--- config.mk ---
export PLATFORM = ihp-sg13g2
export DESIGN_NAME = rom_load_ctrl
export DESIGN_NICKNAME = d
export VERILOG_FILES = /design/src/rtl/rom_load_ctrl.sv
export SDC_FILE = /design/constraint.sdc
export NUM_CORES = 1
export LEC_CHECK = 0
export ABC_CLOCK_PERIOD_IN_PS = 2200
export BUFFER_PORTS_ARGS = -buffer_cell sg13g2_buf_4
export CAP_MARGIN = 15
export CORE_MARGIN = 22
export CORE_UTILIZATION = 50
export CTS_CLUSTER_SIZE = 7
export DETAILED_ROUTE_END_ITERATION = 10
export PLACE_DENSITY_LB_ADDON = 0.15
export SKIP_CTS_REPAIR_TIMING = 1
export SYNTH_ARGS = -nofsm -noshare
export SYNTH_HDL_FRONTEND = slang
export SYNTH_SLANG_ARGS = --single-unit
--- constraint.sdc ---
create_clock -name i_clk_sys -period 2.2 [get_ports i_clk_sys]
set_clock_uncertainty 0.05 [all_clocks]
set_input_delay 0.55 -clock i_clk_sys [delete_from_list [all_inputs] [get_ports i_clk_sys]]
set_output_delay 0.55 -clock i_clk_sys [all_outputs]
set_load 0.01 [all_outputs]
--- src/rtl/rom_load_ctrl.sv ---
// rom_load_ctrl: owns the shared ROM/RAM write port. Download bytes are queued in a small FIFO
// and written out under a valid/ready handshake. A work-RAM clear engine runs after each
// download and after power-up. The game core is held in reset until the clear and a settle
// delay have completed.
module rom_load_ctrl #(
    parameter int unsigned    AW        = 25,
    parameter int unsigned    DEPTH     = 4,
    parameter logic [AW-1:0]  CLR_BASE  = 25'h0_1_0000,
    parameter int unsigned    CLR_WORDS = 4096,
    parameter int unsigned    HOLD_CYC  = 64
) (
    input  logic          i_clk_sys,
    input  logic          i_reset,
    input  logic          i_dl_active,
    input  logic          i_dl_wr,
    input  logic [AW-1:0] i_dl_addr,
    input  logic [7:0]    i_dl_data,
    input  logic          i_wr_ready,
    output logic          o_wr_en,
    output logic [AW-1:0] o_wr_addr,
    output logic [7:0]    o_wr_data,
    output logic          o_wr_sel,
    output logic          o_core_reset,
    output logic          o_overflow,
    output logic          o_busy
);

    localparam int unsigned PW = $clog2(DEPTH);
    localparam int unsigned CW = (CLR_WORDS > 0) ? $clog2(CLR_WORDS + 1) : 1;
    localparam int unsigned HW = $clog2(HOLD_CYC + 1);

    typedef enum logic [2:0] {StIdle, StLoad, StDrain, StClear, StHold} state_e;

    state_e          r_state;
    logic            r_dl_prev;
    logic [AW+7:0]   r_mem [DEPTH];
    logic [PW:0]     r_wptr;
    logic [PW:0]     r_rptr;
    logic [CW-1:0]   r_clr_cnt;
    logic [HW-1:0]   r_hold_cnt;
    logic            r_overflow;
    logic            r_wr_en;
    logic [AW-1:0]   r_wr_addr;
    logic [7:0]      r_wr_data;
    logic            r_wr_sel;
    logic            r_core_reset;
    logic            r_busy;

    state_e          w_state_nxt;
    logic [CW-1:0]   w_clr_nxt;
    logic [HW-1:0]   w_hold_nxt;
    logic            w_wr_en_nxt;
    logic [AW-1:0]   w_wr_addr_nxt;
    logic [7:0]      w_wr_data_nxt;
    logic            w_wr_sel_nxt;

    logic            w_empty;
    logic            w_full;
    logic            w_xfer;
    logic            w_pop;
    logic            w_push_req;
    logic            w_push;
    logic            w_drop;
    logic            w_dl_rise;
    logic [AW+7:0]   w_head;
    logic [AW-1:0]   w_clr_addr;

    assign w_empty    = (r_wptr == r_rptr);
    assign w_full     = (r_wptr[PW] != r_rptr[PW]) && (r_wptr[PW-1:0] == r_rptr[PW-1:0]);
    assign w_xfer     = r_wr_en & i_wr_ready;
    // Only download writes consume a FIFO entry; clear writes advance clr_cnt instead.
    assign w_pop      = w_xfer & ~r_wr_sel;
    assign w_push_req = i_dl_wr & i_dl_active;
    assign w_push     = w_push_req & (~w_full | w_pop);
    assign w_drop     = w_push_req & w_full & ~w_pop;
    assign w_dl_rise  = i_dl_active & ~r_dl_prev;
    assign w_head     = r_mem[r_rptr[PW-1:0]];
    assign w_clr_addr = CLR_BASE + AW'(r_clr_cnt);

    // FIFO storage; validity is tracked by the pointers so the array needs no reset
    always_ff @(posedge i_clk_sys) begin
        if (w_push) begin
            r_mem[r_wptr[PW-1:0]] <= {i_dl_addr, i_dl_data};
        end
    end

    // Next-state and registered-output computation for the load/clear sequencer
    always_comb begin
        w_state_nxt   = r_state;
        w_clr_nxt     = r_clr_cnt;
        w_hold_nxt    = r_hold_cnt;
        w_wr_en_nxt   = r_wr_en;
        w_wr_addr_nxt = r_wr_addr;
        w_wr_data_nxt = r_wr_data;
        w_wr_sel_nxt  = r_wr_sel;

        unique case (r_state)
            StIdle: begin
                w_wr_en_nxt = 1'b0;
                if (w_dl_rise) begin
                    w_state_nxt = StLoad;
                end
            end
            StLoad, StDrain: begin
                // Drop wr_en for one cycle after every transfer, then present the next head.
                if (r_wr_en) begin
                    if (i_wr_ready) begin
                        w_wr_en_nxt = 1'b0;
                    end
                end else if (!w_empty) begin
                    w_wr_en_nxt   = 1'b1;
                    w_wr_addr_nxt = w_head[AW+7:8];
                    w_wr_data_nxt = w_head[7:0];
                    w_wr_sel_nxt  = 1'b0;
                end
                if (r_state == StLoad) begin
                    if (!i_dl_active) begin
                        w_state_nxt = StDrain;
                    end
                end else if (w_dl_rise) begin
                    w_state_nxt = StLoad;
                end else if (w_empty && !r_wr_en) begin
                    w_state_nxt = StClear;
                    w_clr_nxt   = '0;
                end
            end
            StClear: begin
                if (w_dl_rise) begin
                    // Withdraw any pending clear write; clearing restarts after the next drain.
                    w_state_nxt = StLoad;
                    w_wr_en_nxt = 1'b0;
                    w_clr_nxt   = '0;
                end else if (CLR_WORDS == 0) begin
                    w_state_nxt = StHold;
                    w_hold_nxt  = '0;
                end else if (r_wr_en) begin
                    if (i_wr_ready) begin
                        w_wr_en_nxt = 1'b0;
                        if (r_clr_cnt == CW'(CLR_WORDS - 1)) begin
                            w_state_nxt = StHold;
                            w_hold_nxt  = '0;
                        end else begin
                            w_clr_nxt = r_clr_cnt + 1'b1;
                        end
                    end
                end else begin
                    w_wr_en_nxt   = 1'b1;
                    w_wr_addr_nxt = w_clr_addr;
                    w_wr_data_nxt = 8'h00;
                    w_wr_sel_nxt  = 1'b1;
                end
            end
            StHold: begin
                w_wr_en_nxt = 1'b0;
                if (w_dl_rise) begin
                    w_state_nxt = StLoad;
                    w_clr_nxt   = '0;
                end else if (r_hold_cnt == HW'(HOLD_CYC - 1)) begin
                    w_state_nxt = StIdle;
                end else begin
                    w_hold_nxt = r_hold_cnt + 1'b1;
                end
            end
            default: begin
                w_state_nxt = StClear;
                w_wr_en_nxt = 1'b0;
                w_clr_nxt   = '0;
            end
        endcase
    end

    // State, FIFO pointers, counters and all registered outputs
    always_ff @(posedge i_clk_sys or posedge i_reset) begin
        if (i_reset) begin
            r_state      <= StClear;
            r_dl_prev    <= 1'b0;
            r_wptr       <= '0;
            r_rptr       <= '0;
            r_clr_cnt    <= '0;
            r_hold_cnt   <= '0;
            r_overflow   <= 1'b0;
            r_wr_en      <= 1'b0;
            r_wr_addr    <= '0;
            r_wr_data    <= '0;
            r_wr_sel     <= 1'b0;
            r_core_reset <= 1'b1;
            r_busy       <= 1'b1;
        end else begin
            r_state      <= w_state_nxt;
            r_dl_prev    <= i_dl_active;
            r_clr_cnt    <= w_clr_nxt;
            r_hold_cnt   <= w_hold_nxt;
            r_wr_en      <= w_wr_en_nxt;
            r_wr_addr    <= w_wr_addr_nxt;
            r_wr_data    <= w_wr_data_nxt;
            r_wr_sel     <= w_wr_sel_nxt;
            r_core_reset <= (w_state_nxt != StIdle);
            r_busy       <= (w_state_nxt != StIdle);
            if (w_push) begin
                r_wptr <= r_wptr + 1'b1;
            end
            if (w_pop) begin
                r_rptr <= r_rptr + 1'b1;
            end
            // A new download clears the sticky flag; a drop in that same cycle still counts.
            if (w_dl_rise) begin
                r_overflow <= w_drop;
            end else if (w_drop) begin
                r_overflow <= 1'b1;
            end
        end
    end

    assign o_wr_en      = r_wr_en;
    assign o_wr_addr    = r_wr_addr;
    assign o_wr_data    = r_wr_data;
    assign o_wr_sel     = r_wr_sel;
    assign o_core_reset = r_core_reset;
    assign o_overflow   = r_overflow;
    assign o_busy       = r_busy;

endmodule

==> results.sh, run 1 <==
export IMPL_grt_remaining_overflow=0
export IMPL_coreArea_sq_mm=0.0331
export IMPL_series_of_cell_instances_along_the_critical_path="buf_1 > buf_1 > mux4_1 > nand2_1 > o21ai_1"
export IMPL_synthTopCellsByArea="sg13g2_dfrbpq_1, sg13g2_mux2_1, sg13g2_mux4_1"
export IMPL_flow_area_growth_from_synthesis_pct=20.9
export IMPL_global_route_peak_usage_layer="Metal2"
export IMPL_floorplan_die_area_sq_mm=0.0514
export IMPL_vias_in_the_first_global_route=6453
export IMPL_worst_r2r_cell_count=5
export IMPL_final_antenna_net_count=0
export IMPL_post_synth_top_area_fraction=0.584
export IMPL_cp_data_required_time_ns=2.40
export IMPL_grt_max_degree=17
export IMPL_final_setup_tns_ns=0
export IMPL_timing_critical_path_slowest_cell_delay_ns=0.44
export IMPL_tritoncts="built"
export IMPL_worst_r2r_setup_slack_ns=0.46
export IMPL_drt_drc_violations_left=0
export IMPL_yosysSeqAreaShare=0.584
export IMPL_max_freq_ghz=0.575
export IMPL_rsz_0062_raised_after_global_routing="no"
export IMPL_leakage_nw=957
export IMPL_critical_path_n_buffers_inverters=2
export IMPL_syn_inst=713
export IMPL_insertedDiodeCount=0
export IMPL_finalHoldViolCount=0
export IMPL_crit_path_start_kind="flip-flop"
export IMPL_final_hold_worst_slack_ns=0.230
export IMPL_netlist_cell_type_count=35
export IMPL_global_route_usage_metal3=0.117
export IMPL_cp_common_cell="sg13g2_buf_1"
export IMPL_violations="fanout limit"
export IMPL_path_max_fanout=8
export IMPL_die_width_microns=227
export IMPL_synth_top_cell_by_area="sg13g2_dfrbpq_1"
export IMPL_final_nets=1025
export IMPL_fillerInstances=1604
export IMPL_grt_antenna_before_repair=0
export IMPL_synth_avg_cell_area_sq_um=23.4
export IMPL_hold_path_class="reg -> reg"
export IMPL_routed_wl_microns=28700
export IMPL_grt_usage=0.0765
export IMPL_critical_path_endpoint_type="flip-flop"
export IMPL_detail_route_first_pass_iterations=4
export IMPL_place_hpwl_microns=22000
export IMPL_cts_sinks=199
export IMPL_min_delay_start="r_hold_cnt[6]$_DFFE_PP0P_"
export IMPL_timing_max_cap_violations=0
export IMPL_globalplace_congestion=0.495
export IMPL_layout_cells_most_common_list="sg13g2_dfrbpq_1, sg13g2_mux2_1, sg13g2_tiehi"
export IMPL_ctsLongestPathBuffers=3
export IMPL_regToRegEndpoint="o_wr_addr[20]$_DFFE_PP0P_"
export IMPL_worstReg2RegStart="r_rptr[0]$_DFFE_PP0P_"
export IMPL_timing_final_crit_period_ns=1.74
export IMPL_timing_hold_worst_path_depth=2
export IMPL_number_of_max_fanout_violations_in_the_final_report=1
export IMPL_num_io_pins=76
export IMPL_route_detailed_wl_per_inst_microns=28.9
export IMPL_htree_num_levels=5
export IMPL_worst_slew_slack_as_a_fraction_of_its_limit=0.821
export IMPL_yosysWarningCount=1
export IMPL_initial_cell_density_of_the_core=0.504
export IMPL_cp_data_arrival_time_ns=1.94
export IMPL_routed_via_density=6.06
export IMPL_layout_commonest_cell="sg13g2_dfrbpq_1"
export IMPL_die_height_microns=227
export IMPL_cp_slowest_cell="sg13g2_buf_1"
export IMPL_worstMarginPinSlew_ns=0.448
export IMPL_portBuffers=75
export IMPL_cts_buffers_inserted=49
export IMPL_grt_metal4_usage=0.000343
export IMPL_final_max_slew_violation_count=0
export IMPL_clkSlewWorstSetupHoldPaths_ns=0.03
export IMPL_worst_ir_drop_vdd_mv=10.6
export IMPL_ratio_of_final_minimum_period_to_clock_period=0.791
export IMPL_dominantRegCellSynth="sg13g2_dfrbpq_1"
export IMPL_grt_util_metal2=0.197
export IMPL_p_total_w=0.0150
export IMPL_starting_drt_drc_count=259
export IMPL_min_to="r_hold_cnt[6]$_DFFE_PP0P_"
export IMPL_num_rows=48
export IMPL_cell_area_after_technology_mapping_sq_mm=0.0167
export IMPL_cpLargestDelayFamily="buffers and inverters"
export IMPL_grt_pass1_wl_microns=45400
export IMPL_setup_violations=0
export IMPL_synth_seq_cells=199
export IMPL_taps=0
export IMPL_worst_skew_pair_late_latency_ns=0.38
export IMPL_status="complete, but fails checks"
export IMPL_via_count=6011
export IMPL_layout_drive_gt1_share=0.144
export IMPL_power_density_mw_per_mm2=745
export IMPL_critPathKind="reg -> reg"
export IMPL_clock_root_buffer="sg13g2_buf_8"
layout make-up:
class | count | area, sq um | share of cell area
clock buffers | 49 | 1500 | 0.0746
clock inverters | 7 | 38.1 | 0.00189
repair buffers | 148 | 1660 | 0.0821
multi-input cells | 443 | 6190 | 0.307
flip-flops and latches | 199 | 9750 | 0.483
tie cells | 132 | 958 | 0.0475
inverters | 14 | 76.2 | 0.00378
cells in the mapped netlist (5+ instances only):
library cell / n
sg13g2_dfrbpq_1: 199
sg13g2_mux2_1: 133
sg13g2_o21ai_1: 72
sg13g2_nand2_1: 71
sg13g2_mux4_1: 33
sg13g2_a21oi_1: 29
sg13g2_nor2_1: 25
sg13g2_buf_2: 20
sg13g2_buf_1: 15
sg13g2_inv_1: 14
sg13g2_buf_4: 13
sg13g2_and2_1: 11
sg13g2_buf_8: 8
sg13g2_xnor2_1: 8
sg13g2_nand2b_1: 7
sg13g2_nand3_1: 7
sg13g2_nand3b_1: 6
sg13g2_nor3_1: 6
sg13g2_nor2b_1: 5
routing by layer:
metal / routed length (microns) / vias up
Metal2: 15900 / 2758
Metal4: 572 / 0
Metal1: - / 3135
Metal3: 12300 / 118
Metal5: 0 / -
state kept, by name, indices dropped and copies added, names as in the netlist:
name        cells
o_overflow      1
r_clr_cnt      13
r_wptr          3
o_busy          1
r_dl_prev       1
o_wr_data       8
r_rptr          3
o_wr_addr      25
r_mem         132
o_wr_en         1
r_state         3
r_hold_cnt      7
o_wr_sel        1
where the power goes:
part	internal [W]	switching (W)
Sequential	0.00711	0.000619
Combinational	0.00226	0.00179
Clock	0.00217	0.00109
Total	0.0115	0.00349
tightest hold or removal path: cells and delay by family, from the launching register on:
| family | cells | cell delay (ns) |
|---|---|---|
| buffers and inverters | 1 | 0.03 |
| DFF | 1 | 0.17 |
| AOI/OAI and AO/OA | 1 | 0.05 |
worst max-delay path by stage:
stage                                from                         to  slack (ns)  cells after the start
floorplan                         i_reset           o_busy$_DFF_PP1_        0.22                      1
finish              r_rptr[0]$_DFFE_PP0P_  o_wr_addr[20]$_DFFE_PP0P_        0.46                      5
global route        r_rptr[0]$_DFFE_PP0P_  o_wr_addr[20]$_DFFE_PP0P_        0.34                      5
global placement              i_dl_active   r_clr_cnt[7]$_DFFE_PP0P_        0.24                      8
CTS                 r_rptr[0]$_DFFE_PP0P_  o_wr_addr[17]$_DFFE_PP0P_        0.41                      5
detailed placement             i_wr_ready      r_mem[1][1]$_DFFE_PP_        0.20                      8
per-stage QoR:
stage / setup slack [ns] / utilization / instances / instance area (sq um)
2_1_floorplan: 0.221 / - / 844 / 17600
3_3_place_gp: 0.244 / 0.563 / 936 / 18600
3_5_place_dp: 0.195 / 0.563 / 936 / 18600
4_1_cts: 0.412 / 0.610 / 992 / 20200
5_1_grt: 0.336 / 0.610 / 992 / 20200
6_report: 0.460 / 0.610 / 992 / 20200
cell families (layout without fill, tap and decap cells):
logic type             Yosys count  in the layout  share of synthesized area
AO/OA/AOI/OAI                  107            107                     0.0598
XOR/XNOR                        11             11                    0.00957
buffers and inverters           70            218                     0.0446
flip-flops                     199            199                      0.584
multiplexers                   166            166                      0.220
other                            1            132                   0.000435
AND/OR/NAND/NOR                159            159                     0.0816
(Power assumes the default switching activity.)
==> inputs of run 2 (changes only) <==
--- a/config.mk
+++ b/config.mk
@@ -5,7 +5,8 @@
 export SDC_FILE = /design/constraint.sdc
 export NUM_CORES = 1
 export LEC_CHECK = 0
-export ABC_CLOCK_PERIOD_IN_PS = 2200
+export ABC_AREA = 1
+export ABC_CLOCK_PERIOD_IN_PS = 1500
 export BUFFER_PORTS_ARGS = -buffer_cell sg13g2_buf_4
 export CAP_MARGIN = 15
 export CORE_MARGIN = 22
==> constraint.sdc (replaced) <==
create_clock -name i_clk_sys -period 1.5 [get_ports i_clk_sys]
set_clock_uncertainty 0.05 [all_clocks]
set_input_delay 0.375 -clock i_clk_sys [delete_from_list [all_inputs] [get_ports i_clk_sys]]
set_output_delay 0.375 -clock i_clk_sys [all_outputs]
set_load 0.01 [all_outputs]
==> results.sh, run 2 <==
export IMPL_place_hpwl_microns=23200
export IMPL_leakage_nw=823
export IMPL_final_util=0.660
export IMPL_p_clk_frac=0.221
export IMPL_status="complete, but fails checks"
export IMPL_starting_drt_drc_count=281
export IMPL_timing_critical_path_slowest_cell_delay_ns=0.19
export IMPL_critical_path_endpoint_type="flip-flop"
export IMPL_layout_cells_most_common_list="sg13g2_o21ai_1, sg13g2_nand2_1, sg13g2_dfrbpq_1"
export IMPL_grt_remaining_overflow=0
export IMPL_timing_final_crit_period_ns=1.48
export IMPL_seq_power_share=0.503
export IMPL_largest_reg_flops=132
export IMPL_initial_cell_density_of_the_core=0.511
export IMPL_p_sw_w=0.00565
export IMPL_cp_slowest_cell="sg13g2_dfrbpq_2"
export IMPL_sw_frac_of_total=0.259
export IMPL_tritoncts="built"
export IMPL_timing_max_cap_violations=0
export IMPL_synth_top_cell_by_area="sg13g2_dfrbpq_1"
export IMPL_post_synth_top_area_fraction=0.595
export IMPL_synth_avg_cell_area_sq_um=16.7
export IMPL_cp_data_required_time_ns=1.70
export IMPL_violations="fanout limit"
export IMPL_route_detailed_wl_per_inst_microns=22.9
export IMPL_cp_data_arrival_time_ns=1.68
export IMPL_max_freq_ghz=0.674
export IMPL_final_max_slew_violation_count=0
export IMPL_insertedDiodeCount=0
export IMPL_cts_sinks=199
export IMPL_portBuffers=75
export IMPL_yosysWarningCount=1
export IMPL_globalplace_congestion=0.498
export IMPL_worst_r2r_setup_slack_ns=0.02
export IMPL_synth_most_common_cell="sg13g2_nand2_1"
export IMPL_grt_usage=0.0809
export IMPL_design_area_sq_mm=0.0212
export IMPL_ctsLongestPathBuffers=3
export IMPL_cpLargestDelayFamily="simple AND/OR/NAND/NOR gates"
export IMPL_vias_in_the_first_global_route=7665
export IMPL_detailed_place_area_sq_mm=0.0193
export IMPL_taps=0
export IMPL_htree_num_levels=5
export IMPL_critical_path_n_buffers_inverters=2
export IMPL_pre_cts_slack_ns=-0.0952
export IMPL_finalHoldViolCount=0
export IMPL_grt_pass1_wl_microns=48200
export IMPL_final_antenna_net_count=0
export IMPL_worst_ir_drop_vdd_mv=12.2
export IMPL_path_max_fanout=7
export IMPL_floorplan_die_area_sq_mm=0.0506
export IMPL_grt_antenna_before_repair=0
export IMPL_grt_metal4_usage=0
export IMPL_power_density_mw_per_mm2=1030
export IMPL_clock_root_buffer="sg13g2_buf_8"
export IMPL_routed_via_density=5.49
export IMPL_flow_area_growth_from_synthesis_pct=29.2
export IMPL_die_height_microns=225
export IMPL_final_hold_worst_slack_ns=0.0454
export IMPL_global_route_usage_metal3=0.138
export IMPL_clkSlewWorstSetupHoldPaths_ns=0.03
export IMPL_worst_skew_pair_late_latency_ns=0.38
export IMPL_postLayoutSetupSlackWorst_ns=0.0166
export IMPL_global_route_peak_usage_layer="Metal2"
export IMPL_yosysSeqAreaShare=0.595
export IMPL_setup_violations=0
export IMPL_grt_util_metal2=0.191
export IMPL_cts_buffers_inserted=49
export IMPL_layout_drive_gt1_share=0.172
export IMPL_synthTopCellsByArea="sg13g2_dfrbpq_1, sg13g2_o21ai_1, sg13g2_nand2_1"
export IMPL_dominantRegCellSynth="sg13g2_dfrbpq_1"
export IMPL_netlist_top_cells_count="sg13g2_nand2_1, sg13g2_o21ai_1, sg13g2_dfrbpq_1, sg13g2_inv_1, sg13g2_buf_1"
export IMPL_coreArea_sq_mm=0.0321
export IMPL_cellInternalPower_w=0.0161
export IMPL_num_rows=47
export IMPL_critPathKind="reg -> reg"
export IMPL_hold_path_class="in -> reg"
export IMPL_netlist_cell_type_count=29
export IMPL_detail_route_first_pass_iterations=4
export IMPL_grt_max_degree=17
export IMPL_syn_inst=982
export IMPL_drt_drc_violations_left=0
export IMPL_layout_commonest_cell="sg13g2_o21ai_1"
export IMPL_ratio_of_final_minimum_period_to_clock_period=0.989
export IMPL_number_of_placed_cells_counting_well_taps=1271
export IMPL_synth_seq_cells=199
export IMPL_worst_slew_slack_as_a_fraction_of_its_limit=0.898
export IMPL_finalNonFillerCells=1335
export IMPL_cell_area_after_technology_mapping_sq_mm=0.0164
export IMPL_crit_path_start_kind="flip-flop"
export IMPL_die_width_microns=225
export IMPL_combinationalPowerShare=0.276
export IMPL_final_nets=1367
export IMPL_number_of_max_fanout_violations_in_the_final_report=1
export IMPL_num_io_pins=76
export IMPL_series_of_cell_instances_along_the_critical_path="nand2_2 > nor3_2 > nand3_1 > nor3_2 > nand3_1 > nor3_2 > nand3_1 > nand2_2 > buf_8 > buf_16 > nand2_2 > o21ai_1"
export IMPL_rsz_0062_raised_after_global_routing="yes"
export IMPL_routed_wl_microns=30500
export IMPL_via_count=7328
export IMPL_worstMarginPinSlew_ns=0.256
==> run 2: cell count changes after synthesis, sizes merged, moves of 10 or more <==
cell and change:
mux4 -33, inv +88, a221oi +19, mux2 -121, o21ai +130, nand3 +16, a21oi +16, and2 -10
nand2b +11, nand2 +145
==> run 2: worst paths after layout <==
| kind | from | endpoint | cells after the start |
|---|---|---|---|
| setup / recovery | r_clr_cnt[1]$_DFFE_PP0P_ | r_clr_cnt[5]$_DFFE_PP0P_ | 12 |
| hold / removal | i_dl_active | r_dl_prev$_DFF_PP0_ | 1 |
| setup reg to reg | r_clr_cnt[1]$_DFFE_PP0P_ | r_clr_cnt[5]$_DFFE_PP0P_ | 12 |
| hold reg to reg | r_mem[1][0]$_DFFE_PP_ | r_mem[1][0]$_DFFE_PP_ | 2 |
| max in group asynchronous | i_reset | o_wr_addr[22]$_DFFE_PP0P_ | 4 |
| min in group asynchronous | i_reset | r_clr_cnt[10]$_DFFE_PP0P_ | 3 |
==> run 2: power by group through the flow <==
stage | clock (W) | combinational (W) | sequential [W]
4_1_cts | 0.00485 | 0.00569 | 0.0110
2_1_floorplan | 0 | 0.00346 | 0.0108
3_3_place_gp | 0 | 0.00552 | 0.0110
6_report | 0.00481 | 0.00602 | 0.0110
3_5_place_dp | 0 | 0.00566 | 0.0110
5_1_grt | 0.00508 | 0.00675 | 0.0111
==> run 2: logic make-up (layout without fill, tap and decap cells) <==
| group | Yosys count | count (layout) | share of synthesized area |
|---|---|---|---|
| flip-flops | 199 | 199 | 0.595 |
| multiplexers | 12 | 12 | 0.0133 |
| buffers and inverters | 158 | 380 | 0.0612 |
| AND/OR/NAND/NOR | 318 | 318 | 0.154 |
| AO/OA/AOI/OAI | 284 | 284 | 0.167 |
| XOR/XNOR | 10 | 10 | 0.00887 |
| other | 1 | 132 | 0.000443 |
==> run 2: cell type report <==
cell class	count	area, sq um
Clock buffer	50	1510
Clock inverter	7	38.1
Fill cell	1583	10900
Inverter	102	570
Multi-Input combinational cell	624	5680
Sequential cell	199	9760
Tie cell	132	958
Timing Repair Buffer	221	2630
==> run 2: metrics by stage <==
step | setup TNS [ns] | total power, W
floorplan | -0.0710 | 0.0143
CTS | 0 | 0.0215
finish | 0 | 0.0218
detailed placement | -5.00 | 0.0167
global route | -1.95 | 0.0229
global placement | -0.511 | 0.0165
==> run 2: routing by layer <==
layer,part of all wire,up-vias,wire [microns]
Metal4,0.016,2,489
Metal5,0.00098,-,30
Metal2,0.52,3263,15800
Metal1,-,3988,-
Metal3,0.46,75,14200
==> inputs of run 3 (changes only) <==
--- a/config.mk
+++ b/config.mk
@@ -5,7 +5,6 @@
 export SDC_FILE = /design/constraint.sdc
 export NUM_CORES = 1
 export LEC_CHECK = 0
-export ABC_AREA = 1
 export ABC_CLOCK_PERIOD_IN_PS = 1500
 export BUFFER_PORTS_ARGS = -buffer_cell sg13g2_buf_4
 export CAP_MARGIN = 15
@@ -15,6 +14,7 @@
 export DETAILED_ROUTE_END_ITERATION = 10
 export PLACE_DENSITY_LB_ADDON = 0.15
 export SKIP_CTS_REPAIR_TIMING = 1
+export SLEW_MARGIN = 10
 export SYNTH_ARGS = -nofsm -noshare
 export SYNTH_HDL_FRONTEND = slang
 export SYNTH_SLANG_ARGS = --single-unit
==> results.sh, run 3 (synthesis results as in run 1) <==
export IMPL_pre_cts_slack_ns=-0.128
export IMPL_grt_remaining_overflow=0
export IMPL_postLayoutSetupSlackWorst_ns=0.0855
export IMPL_num_io_pins=76
export IMPL_via_count=6142
export IMPL_vias_in_the_first_global_route=6705
export IMPL_htree_num_levels=5
export IMPL_cts_sinks=199
export IMPL_hold_path_class="in -> reg"
export IMPL_cp_common_cell="sg13g2_o21ai_1"
export IMPL_grt_max_degree=17
export IMPL_layout_commonest_cell="sg13g2_dfrbpq_1"
export IMPL_detail_route_first_pass_iterations=5
export IMPL_portBuffers=75
export IMPL_coreArea_sq_mm=0.0331
export IMPL_series_of_cell_instances_along_the_critical_path="and2_1 > nand2_2 > a221oi_1 > nand2b_1 > buf_4 > o21ai_1 > o21ai_1"
export IMPL_clkSlewWorstSetupHoldPaths_ns=0.03
export IMPL_critical_path_endpoint_type="flip-flop"
export IMPL_flow_area_growth_from_synthesis_pct=25.5
export IMPL_clock_root_buffer="sg13g2_buf_8"
export IMPL_cp_data_required_time_ns=1.70
export IMPL_layout_cells_most_common_list="sg13g2_dfrbpq_1, sg13g2_mux2_1, sg13g2_tiehi"
export IMPL_tritoncts="built"
export IMPL_final_hold_worst_slack_ns=0.151
export IMPL_status="complete, but fails checks"
export IMPL_route_detailed_wl_per_inst_microns=28.3
export IMPL_floorplan_die_area_sq_mm=0.0514
export IMPL_cp_data_arrival_time_ns=1.61
export IMPL_drt_drc_violations_left=0
export IMPL_insertedDiodeCount=0
export IMPL_worst_r2r_setup_slack_ns=0.09
export IMPL_place_hpwl_microns=22200
export IMPL_worst_setup_path_start="r_state[1]$_DFF_PP1_"
export IMPL_layout_drive_gt1_share=0.174
export IMPL_worstSetupEndpoint="r_hold_cnt[4]$_DFFE_PP0P_"
export IMPL_power_density_mw_per_mm2=1070
export IMPL_ctsLongestPathBuffers=3
export IMPL_worstReg2RegStart="r_state[1]$_DFF_PP1_"
export IMPL_finalHoldViolCount=0
export IMPL_routed_wl_microns=29200
export IMPL_p_total_w=0.0225
export IMPL_cp_slowest_cell="sg13g2_a221oi_1"
export IMPL_die_width_microns=227
export IMPL_path_max_fanout=8
export IMPL_final_nets=1064
export IMPL_worst_r2r_cell_count=7
export IMPL_cts_buffers_inserted=49
export IMPL_final_antenna_net_count=0
export IMPL_critPathKind="reg -> reg"
export IMPL_largest_reg_flops=132
export IMPL_timing_critical_path_slowest_cell_delay_ns=0.28
export IMPL_leakage_nw=935
export IMPL_worst_ir_drop_vdd_mv=8.02
export IMPL_worst_skew_pair_late_latency_ns=0.37
export IMPL_number_of_max_fanout_violations_in_the_final_report=1
export IMPL_globalplace_congestion=0.503
export IMPL_worst_slew_slack_as_a_fraction_of_its_limit=0.834
export IMPL_initial_cell_density_of_the_core=0.504
export IMPL_routed_via_density=5.96
export IMPL_grt_antenna_before_repair=0
export IMPL_violations="fanout limit"
export IMPL_final_max_slew_violation_count=0
export IMPL_final_util=0.633
export IMPL_grt_pass1_wl_microns=45700
export IMPL_timing_final_crit_period_ns=1.41
export IMPL_starting_drt_drc_count=245
export IMPL_timing_max_cap_violations=0
export IMPL_setup_violations=0
export IMPL_max_freq_ghz=0.707
export IMPL_die_height_microns=227
export IMPL_num_rows=48
export IMPL_grt_usage=0.0767
export IMPL_regToRegEndpoint="r_hold_cnt[4]$_DFFE_PP0P_"
export IMPL_ratio_of_final_minimum_period_to_clock_period=0.943
export IMPL_crit_path_start_kind="flip-flop"
export IMPL_worstMarginPinSlew_ns=0.416
export IMPL_taps=0
-- run 3: cell count changes in the layout (fill, tap and decap cells not counted), moves of 19 or more --
cell             delta
sg13g2_inv_1       -83
sg13g2_a221oi_1    -19
sg13g2_o21ai_1    -130
sg13g2_nand2_1    -128
sg13g2_mux4_1      +33
sg13g2_mux2_1     +121
sg13g2_buf_4       -28
-- run 3: critical path, delay by kind of cell (launching register included) --
| family | cells | cell delay (ns) |
|---|---|---|
| AOI/OAI and AO/OA | 3 | 0.48 |
| DFF | 1 | 0.26 |
| and+or+nand+nor | 3 | 0.37 |
| buffers and inverters | 1 | 0.11 |
-- run 3: through the flow --
step           area, sq um  std cells  setup TNS (ns)
2_1_floorplan        17600        844               0
3_3_place_gp         19300        971           -5.85
3_5_place_dp         19300        971           -6.20
4_1_cts              20900       1027         -0.0520
5_1_grt              20900       1031         -0.0110
6_report             20900       1031               0
-- run 3: layout make-up --
class	instances	area (sq um)
fill	1521	12100
sequential	199	9750
multi-input combinational	443	6190
timing repair buffer	187	2420
clock buffer	49	1500
tie	132	958
inverter	14	78.0
clock inverter	7	38.1
-- run 3: worst min path at each step --
stage                                     end  cells after the start  slack (ns)                      start
floorplan           r_hold_cnt[6]$_DFFE_PP0P_                      2        0.20  r_hold_cnt[6]$_DFFE_PP0P_
global placement    r_hold_cnt[6]$_DFFE_PP0P_                      2        0.22  r_hold_cnt[6]$_DFFE_PP0P_
detailed placement  r_hold_cnt[6]$_DFFE_PP0P_                      2        0.22  r_hold_cnt[6]$_DFFE_PP0P_
CTS                    r_mem[2][17]$_DFFE_PP_                      2        0.12               i_dl_addr[9]
global route           r_mem[1][19]$_DFFE_PP_                      2        0.13              i_dl_addr[11]
finish                    r_dl_prev$_DFF_PP0_                      2        0.15                i_dl_active
-- run 3: routing by layer --
layer,global-route usage,vias to the layer above,wire length [microns]
Metal5,0,-,0
Metal4,0,0,379
Metal3,0.119,81,12600
Metal2,0.196,2827,16200
Metal1,-,3234,-
-- run 3: report_power, final --
group          total (W)  internal (W)  switching, W
Combinational    0.00644       0.00367       0.00278
Sequential        0.0113        0.0104      0.000855
Clock            0.00478       0.00318       0.00160
Total             0.0225        0.0173       0.00524
